[config.mk]
export PLATFORM = asap7
export DESIGN_NAME = reset_sequencer_flat
export DESIGN_NICKNAME = d
export VERILOG_FILES = /design/src/rtl/reset_sequencer_if.sv /design/src/rtl/reset_sequencer.sv /design/src/flat_wrapper.sv
export SDC_FILE = /design/constraint.sdc
export NUM_CORES = 1
export LEC_CHECK = 0
export BUFFER_PORTS_ARGS = -buffer_cell BUFx2_ASAP7_75t_R
export CORE_AREA = 0.5 0.5 4.6 4.8
export CORNER = TC
export DETAILED_ROUTE_END_ITERATION = 16
export DIE_AREA = 0 0 5.1 5.3
export HOLD_SLACK_MARGIN = 10.0
export PLACE_DENSITY = 0.63
export SLEW_MARGIN = 20
export SYNTH_ARGS = -nofsm -noshare
export SYNTH_HDL_FRONTEND = slang
export SYNTH_SLANG_ARGS = --single-unit
[constraint.sdc]
# times in ps, capacitances in fF
create_clock -name clk -period 500 [get_ports clk]
set_input_delay 100 -clock clk [delete_from_list [all_inputs] [get_ports clk]]
set_output_delay 100 -clock clk [all_outputs]
set_load 1 [all_outputs]
[src/rtl/reset_sequencer_if.sv]
// Bundles the reset sequencer's request, acknowledge, watchdog and domain-reset signals.
// The master modport belongs to the sequencer; the slave modport belongs to its environment.
interface reset_sequencer_if #(
  parameter int N_DOM = 3
);
  logic             sw_rst_req;
  logic             sw_rst_ack;
  logic             wdt_kick;
  logic [N_DOM-1:0] dom_rst;
  logic             busy;
  logic             wdt_fired;

  modport master (
    input  sw_rst_req, wdt_kick,
    output sw_rst_ack, dom_rst, busy, wdt_fired
  );

  modport slave (
    output sw_rst_req, wdt_kick,
    input  sw_rst_ack, dom_rst, busy, wdt_fired
  );
endinterface

[src/rtl/reset_sequencer.sv]
// Holds all reset domains, then releases them one at a time in index order. It restarts on a software request.
// Define RESET_SEQ_WDT_EN to build in the watchdog, which restarts the sequence when it is not kicked.
module reset_sequencer #(
  parameter int N_DOM       = 3,
  parameter int HOLD_CYC    = 16,
  parameter int GAP_CYC     = 4,
  parameter int WDT_TIMEOUT = 1024
) (
  input  logic               clk,
  input  logic               rst,
  reset_sequencer_if.master  bus
);

  localparam int CNT_MAX = (HOLD_CYC > GAP_CYC) ? HOLD_CYC : GAP_CYC;
  localparam int CNT_W   = $clog2(CNT_MAX + 1);
  localparam logic [CNT_W-1:0] HOLD_LAST = CNT_W'(HOLD_CYC - 1);
  localparam logic [CNT_W-1:0] GAP_LAST  = CNT_W'(GAP_CYC - 1);

  typedef enum logic [1:0] {HOLD, STAGE, RUN} state_e;

  state_e           state_q, state_d;
  logic [CNT_W-1:0] cnt_q, cnt_d;
  logic [N_DOM-1:0] dom_q, dom_d;
  logic             ack_q, ack_d;
  logic             restart;
  logic             wdt_tmo;

`ifdef RESET_SEQ_WDT_EN
  localparam int WDT_W = $clog2(WDT_TIMEOUT + 1);
  localparam logic [WDT_W-1:0] WDT_LAST = WDT_W'(WDT_TIMEOUT - 1);

  logic [WDT_W-1:0] wdt_q, wdt_d;
  logic             fired_q, fired_d;

  // A kick on the timeout edge wins over the timeout.
  assign wdt_tmo = (state_q == RUN) && !bus.wdt_kick && (wdt_q == WDT_LAST);
  assign wdt_d   = ((state_q == RUN) && (state_d == RUN) && !bus.wdt_kick) ? wdt_q + 1'b1 : '0;

  always_ff @(posedge clk) begin
    if (rst) begin
      wdt_q   <= '0;
      fired_q <= 1'b0;
    end else begin
      wdt_q   <= wdt_d;
      fired_q <= fired_d;
    end
  end

  assign bus.wdt_fired = fired_q;
`else
  logic [32:0] unused_wdt;

  assign unused_wdt    = {bus.wdt_kick, 32'(WDT_TIMEOUT)};
  assign wdt_tmo       = 1'b0;
  assign bus.wdt_fired = 1'b0;
`endif

  always_ff @(posedge clk) begin
    if (rst) begin
      state_q <= HOLD;
      cnt_q   <= '0;
      dom_q   <= '1;
      ack_q   <= 1'b0;
    end else begin
      state_q <= state_d;
      cnt_q   <= cnt_d;
      dom_q   <= dom_d;
      ack_q   <= ack_d;
    end
  end

  always_comb begin
    state_d = state_q;
    cnt_d   = cnt_q;
    dom_d   = dom_q;
    ack_d   = 1'b0;
    restart = 1'b0;
`ifdef RESET_SEQ_WDT_EN
    fired_d = 1'b0;
`endif
    case (state_q)
      HOLD, STAGE: begin
        // Shifting zeros in from bit 0 releases the domains strictly in index order.
        if (cnt_q == ((state_q == HOLD) ? HOLD_LAST : GAP_LAST)) begin
          cnt_d   = '0;
          dom_d   = dom_q << 1;
          state_d = (dom_d == '0) ? RUN : STAGE;
        end else begin
          cnt_d = cnt_q + 1'b1;
        end
      end
      RUN: begin
        if (bus.sw_rst_req) begin
          ack_d   = 1'b1;
          restart = 1'b1;
        end else if (wdt_tmo) begin
`ifdef RESET_SEQ_WDT_EN
          fired_d = 1'b1;
`endif
          restart = 1'b1;
        end
      end
      default: state_d = HOLD;
    endcase
    if (restart) begin
      state_d = HOLD;
      cnt_d   = '0;
      dom_d   = '1;
    end
  end

  assign bus.dom_rst    = dom_q;
  assign bus.busy       = |dom_q;
  assign bus.sw_rst_ack = ack_q;

endmodule

[src/flat_wrapper.sv]
// flat-port wrapper written by rule: the top's interface ports become plain ports
module reset_sequencer_flat 
#(
  parameter int N_DOM       = 3,
  parameter int HOLD_CYC    = 16,
  parameter int GAP_CYC     = 4,
  parameter int WDT_TIMEOUT = 1024
)
  (clk, rst, bus_sw_rst_req, bus_wdt_kick, bus_sw_rst_ack, bus_dom_rst, bus_busy, bus_wdt_fired);
  reset_sequencer_if #(.N_DOM(N_DOM)) bus_i ();
  input  logic clk;
  input  logic rst;
  input wire logic [$bits(bus_i.sw_rst_req)-1:0] bus_sw_rst_req;
  input wire logic [$bits(bus_i.wdt_kick)-1:0] bus_wdt_kick;
  output wire logic [$bits(bus_i.sw_rst_ack)-1:0] bus_sw_rst_ack;
  output wire logic [$bits(bus_i.dom_rst)-1:0] bus_dom_rst;
  output wire logic [$bits(bus_i.busy)-1:0] bus_busy;
  output wire logic [$bits(bus_i.wdt_fired)-1:0] bus_wdt_fired;
  assign bus_i.sw_rst_req = bus_sw_rst_req;
  assign bus_i.wdt_kick = bus_wdt_kick;
  assign bus_sw_rst_ack = bus_i.sw_rst_ack;
  assign bus_dom_rst = bus_i.dom_rst;
  assign bus_busy = bus_i.busy;
  assign bus_wdt_fired = bus_i.wdt_fired;
  reset_sequencer #(.N_DOM(N_DOM), .HOLD_CYC(HOLD_CYC), .GAP_CYC(GAP_CYC), .WDT_TIMEOUT(WDT_TIMEOUT)) u_core (.clk(clk), .rst(rst), .bus(bus_i));
endmodule
==> run summary, run 1 <==
The run finished with clean final reports. STA puts the critical path data required time at 400 ps. Cell internal power was estimated by the tool at 35.9 µW. The run gives 10.5 µW as the net switching component of the power. For this block, the initial DRC count from the detailed router was 5. Dividing the synthesized area by the synthesized cell count gives 0.125 µm².

The later pin in the worst-skew pair is clocked with a latency of 40 ps. The total overflow left after global routing is 0. TritonCTS built the clock tree. Setup violations remaining at the end of the flow were counted as 0. In this run the worst hold path is classified as flop to flop. The proportion of synthesized flip-flops having asynchronous set or reset works out to 0. The root buffer cell chosen for the clock tree is BUFx2. The biggest area contributor in the post-synthesis netlist is DFFHQNx1. The congestion estimate from routability-driven global placement came to 0.479. The tree built by TritonCTS fans out to 11 sinks. Largest driver fanout on the critical path: 4. The number of buffers on the longest clock path is 2, and the quantity of gates resized following cts is 0.

The clock-pin slew on the worst setup and hold paths was 21 ps. The setup path with the least slack is of type flop to output port. The logs give 16.4 µm² for the core area and 7.51 nW for the total leakage power.

The run gives 0 as the residual DRC count. Dividing the detail-routed wire length by the instance count gives 1.00 µm. The flip-flop and latch count after synthesis was 11. The pin count of the biggest net entering global routing was 8; the max-capacitance violation count was 0. The TritonCTS buffer count is 3. The relative area change from synthesis to final layout came out at 22.2%.

The run gives 161 ps as the signal arrival time at the worst endpoint. The first detailed-routing pass ran for 2 iterations. Ranked by total cell area, the synthesized netlist is headed by DFFHQNx1 44%, OR3x1 11%, AOI21x1 6.5%, AND3x1 6.0%, AND2x2 4.8%. Portion of the clock cycle consumed by the worst path in the final layout: 0.522. The sequential cell fraction of total power was 0.587; the fraction of the core area covered by cells at the end of the flow was 0.539.

The area fraction of the dominant cell type after synthesis was 0.444; the fraction of layout cells with a size suffix above 1 was 0.279. The number of filler instances in the final layout is 106, and the wire length reported by the detailed router is 98 µm. The run gives 0 as the count of final hold-check violations.

The logs give 0.055 for the combinational share of power and 0 for the number of hold-repair buffers added at the cts stage. The global-route usage over all layers was 0.0560; the switching power share of the total was 0.226. The total I/O pin count is 10. Synthesis produced a netlist with a net count of 62. Static timing analysis puts the maximum clock frequency at 3830 MHz.

Die outline height: 5.30 µm. The starting utilization of the core area was 0.441. The synthesis warning total was 1.

The power density over the cells was 5250 nW/µm². The number of global-route vias before repair was 484; the number of standard cells after synthesis was 58. The number of setup buffers added after CTS is 0, and the number of port buffers is 7. VDD sags by at most 1.37 mV. After layout, the minimum clock period comes to 261 ps. Across the routed clock network, the largest skew measured is 2.66 ps. Worst-margin pin slew: 57.8 ps. The maximum level of the CTS H-tree came out at 1.

STA classifies the critical path startpoint as a flop. The floorplan has 15 rows. In the synthesized netlist the dominant register cell turns out to be DFFHQNx1. The netlist uses 18 different library cells. The run gives 0 as the max-slew violation count.

Adding up every negative setup slack in the final design gives 0 ps. After detailed routing, the number of vias per cell comes to 4.95. The run gives 485 as the number of vias after detailed routing. The proportion of power drawn by the clock network came out at 0.358. The repair_antennas step left the layout with diodes totalling 0. The floorplan step set the die width to 5.10 µm. The die area was 27.0 µm². The tools report the post-detailed-placement half-perimeter wirelength as 78.4 µm. The logs give 175 µm for the wire length of the first global-routing pass and 0.819 for the worst slew slack as a fraction of its limit.

The logs give 7.23 µm² for the cell area after technology mapping and 73 for the final net count. The run gives 0 as the post-detailed-route count of antenna-violating nets. The tools report the sequential cell area fraction in the yosys report as 0.444. Setup repair after global routing left no endpoint under its margin.

Kind of end point of the critical path: an output port.
[kinds of logic (layout without fill, tap and decap cells)]
kind of cell	after synthesis	in the layout	synth area share
AO/OA/AOI/OAI	10	10	0.143
XOR/XNOR	1	1	0.0222
buffers and inverters	10	20	0.0685
flip-flops	11	11	0.444
other	1	1	0.00605
AND/OR/NAND/NOR	25	25	0.317
[worst paths after layout]
| kind | startpoint | slack, ps | depth (start not counted) | end |
|---|---|---|---|---|
| worst max-delay path | u_core.bus.dom_rst[1] | 239 | 3 | bus_busy |
| worst min-delay path | u_core.cnt_q[1] | 70 | 2 | u_core.cnt_q[1] |
| worst max register to register | u_core.state_q[1] | 279 | 5 | u_core.cnt_q[4] |
| worst min register to register | u_core.cnt_q[1] | 70 | 2 | u_core.cnt_q[1] |
[routing by layer]
layer,track usage,vias up,wire (µm),share of wire
M5,0.0449,0,7,0.071
M3,0.0967,14,43,0.44
M1,-,210,-,-
M2,0.117,251,42,0.43
M6,0,0,0,0
M4,0.0212,10,5,0.051
M7,0,-,0,0
[layout make-up]
class	instances	area [µm²]	area share
clock buffers	4	0.292	0.0330
inverters	9	0.423	0.0479
multi-input cells	36	3.48	0.394
flip-flops and latches	11	3.21	0.363
well taps	30	0.875	0.0990
tie cells	1	0.0437	0.00495
repair buffers	7	0.510	0.0578
[registers in the layout, summed over array words and instances, names as in the netlist]
name                   flops
u_core.bus.sw_rst_ack      1
u_core.bus.dom_rst         3
u_core.cnt_q               5
u_core.state_q             2
[cell usage after synthesis (all sizes together), types with 3 or more instances]
cell type	instances
AO21	4
OR3	9
AND2	4
NAND2	3
DFFHQN	11
INV	9
AND3	5
AOI21	4
[stage by stage]
| step | hold WS (ps) | power, mW | setup slack [ps] | instance area [µm²] | instances |
|---|---|---|---|---|---|
| detailed placement | 70.7 | 0.0308 | 277 | 8.54 | 94 |
| global route | 73.0 | 0.0480 | 231 | 8.84 | 98 |
| floorplan | 67.3 | 0.0302 | 286 | 7.23 | 58 |
| CTS | 70.5 | 0.0466 | 239 | 8.84 | 98 |
| finish | 69.6 | 0.0464 | 239 | 8.84 | 98 |
| global placement | 69.6 | 0.0308 | 277 | 8.54 | 94 |
[power groups by stage]
stage          clock (mW)  combinational, mW  sequential (mW)
3_3_place_gp            0            0.00255           0.0282
6_report           0.0166            0.00256           0.0272
4_1_cts            0.0169            0.00259           0.0272
2_1_floorplan           0            0.00211           0.0281
3_5_place_dp            0            0.00257           0.0282
5_1_grt            0.0181            0.00270           0.0272
[worst max-delay path, stage by stage (launching register included)]
cell and delay, ps:
DFFHQNx1 64, AND3x1 30, INVx1 8, BUFx2 19
[layout by cell type, fill, tap and decap left out]
master / n
INVx3: 1
OR4x1: 1
NAND3x1: 1
INVx1: 8
AOI21x1: 4
AO21x1: 4
BUFx2: 11
OA21x2: 1
AND2x2: 4
DFFHQNx1: 11
AND4x1: 1
XNOR2x2: 1
TIELOx1: 1
OAI21x1: 1
AND3x1: 5
NAND2x1: 3
OR2x2: 1
OR3x1: 9
No activity file was read; power rests on OpenSTA's default activity.
==> run 2: changes to the inputs <==
- clock period: 500 -> 260 ps (I/O delays scaled with it)
==> run 2 against run 1 <==
Compared with the run above:
- clock power up 92%
- flip-flop and latch count unchanged
- via count down 0.62%
- combinational power up 93%
- non-clock buffer count unchanged
- sequential share of layout area unchanged
- final area unchanged
- worst setup slack worse by 200 ps
- global-route usage down 0.089 points
- register-to-register slack worse by 240 ps
- clock-buffer cell count unchanged
==> run summary, run 2 (synthesis gave the netlist of run 1 again) <==
Setup repair after global routing left no endpoint under its margin. Post-detailed-route wirelength per cell: 1.00 µm (unchanged). The row count was 15 (unchanged); the number of setup buffers added after CTS was 0 (unchanged). The final net count was 73 (unchanged); the die outline height was 5.30 µm (unchanged). The run gives 0.0551 (-0.000889) as the global-route usage over all layers. The worst setup path is of the flop to flop kind. The non-filler instance count after layout is 98 (unchanged). The tools report the post-detailed-route count of antenna-violating nets as 0 (unchanged).

The via count normalized by instance count was 4.92 (-0.62%); the wire length reported by the detailed router was 98 µm (unchanged). The path class of the tightest hold or removal check is input port to flop. The max-capacitance violation count was 0 (unchanged); the maximum level of the CTS H-tree was 1 (unchanged). The most critical setup path has its startpoint at u_core.state_q[1]. The clock-pin slew on the worst setup and hold paths was 21 ps (about the same); the relative area change from synthesis to final layout was 22.2% (unchanged). The wire length of the first global-routing pass was 176 µm (+0.57%).

The tree is rooted in a BUFx2. The startpoint identified for the worst register-to-register timing path is u_core.state_q[1]. The number of buffers on the longest clock path was 2 (unchanged).

The startpoint identified for the worst hold timing path is bus_sw_rst_req. The worst setup path is captured at a flop. The run gives 0 (unchanged) as the number of endpoints failing setup at the final stage. Core area: 16.4 µm² (unchanged). The run gives 0 (unchanged) as the residual overflow from global routing.

The sink count of the clock tree came out at 11 (unchanged). The residual DRC count is 0 (unchanged), and the pin count of the biggest net entering global routing is 8 (unchanged). STA classifies the critical path startpoint as a flop. The final weighted congestion in routability-driven placement is 0.479 (about the same). For the die area, the log shows 27.0 µm² (unchanged). The sum of negative setup slack was 0 ps (unchanged). The register with the most flip-flops was u_core.cnt_q.

The portion of the clock cycle consumed by the worst path in the final layout is 0.848, and the worst slew slack as a fraction of its limit is 0.823 (+0.00355). Iteration-0 DRC count of the detailed router: 3 (-2). For the number of diodes, the log shows 0 (unchanged).

The run finished with clean final reports. The run gives 0 (unchanged) as the number of hold-repair buffers added at the cts stage. TritonCTS built the clock tree. The logs give 0 (unchanged) for the quantity of gates resized following cts and 247 ps (+86 ps) for the signal arrival time at the worst endpoint. The worst path in the final design needs a cycle of 221 ps, including I/O delays and setup. The flip-flop count of the largest register after layout works out to 5 (unchanged). In the layout the commonest cells are 11 x BUFx2, 11 x DFFHQNx1, 9 x OR3x1, 8 x INVx1, 5 x AND3x1. The logs give 0 (unchanged) for the max-slew violation count and 10 (unchanged) for the total I/O pin count. Horizontal die dimension: 5.10 µm (unchanged). The required arrival time at the worst endpoint came out at 286 ps (-114 ps). The fraction of layout cells with a size suffix above 1 works out to 0.279 (unchanged). The tools report the number of global-route vias before repair as 482 (-0.41%). The worst setup skew after layout is 2.67 ps (+0.00648 ps), and the number of port buffers is 7 (unchanged). The power density over the cells was 10100 nW/µm² (+92%). The tools report the number of vias after detailed routing as 482 (-0.62%). The number of iterations in the first detailed-routing pass was 2 (unchanged).

Timing would allow up to 4530 MHz. For the TritonCTS buffer count, the log shows 3 (unchanged). For the starting utilization of the core area, the log shows 0.441 (unchanged). The worst ir drop on vdd is 2.22 mV (+63%), and the worst-margin pin slew is 56.7 ps (-1.13 ps).

The largest driver fanout on the critical path came out at 5 (+1). The post-detailed-placement half-perimeter wirelength was 77.3 µm (-1.4%). The insertion delay to the later sink of the worst-skew pair came out at 40 ps (about the same). The count of final hold-check violations is 0 (unchanged).

For the number of placed cells counting well taps, the log shows 94 (unchanged). The total leakage power came out at 7.51 nW (unchanged).
run 2: layout make-up:
type                            instances  area [µm²]
Tap cell                               30       0.875
Sequential cell                        11        3.21
Tie cell                                1      0.0437
Inverter                                9       0.423
Clock buffer                            4       0.292
Timing Repair Buffer                    7       0.510
Fill cell                             107        7.57
Multi-Input combinational cell         36        3.48
run 2: worst max-delay path, stage by stage (launching register included):
cell and delay, ps:
DFFHQNx1 64, INVx3 15, OR3x1 40, OR3x1 40
OR3x1 34, AOI21x1 12
run 2: stage by stage:
step	hold slack [ps]	setup slack (ps)	power [mW]	instance area (µm²)	util
3_3_place_gp	69.6	39.4	0.0592	8.54	0.521
2_1_floorplan	53.9	45.9	0.0582	7.23	-
5_1_grt	28.0	34.1	0.0923	8.84	0.539
3_5_place_dp	70.1	38.9	0.0592	8.54	0.521
4_1_cts	29.4	38.6	0.0898	8.84	0.539
6_report	30.3	39.4	0.0892	8.84	0.539
run 2: power breakdown:
part	switching [mW]	leakage, nW	internal, mW
clock	0.0164	0.273	0.0156
sequential	0.00130	2.41	0.0510
combinational	0.00248	4.83	0.00244
run 2: path summary, 6_finish.rpt:
path,to,slack (ps),cells after the start
worst max-delay path,u_core.cnt_q[4],39,5
worst min register to register,u_core.cnt_q[1],70,2
worst min-delay path,u_core.bus.sw_rst_ack,30,2
worst max register to register,u_core.cnt_q[4],39,5
run 2: per-layer routing:
layer	share of wire	GRT usage	wire length (µm)
M2	0.43	0.120	42
M3	0.44	0.0942	43
M4	0.051	0.0212	5
M5	0.061	0.0399	6
M6	0	0	0
M7	0	0	0
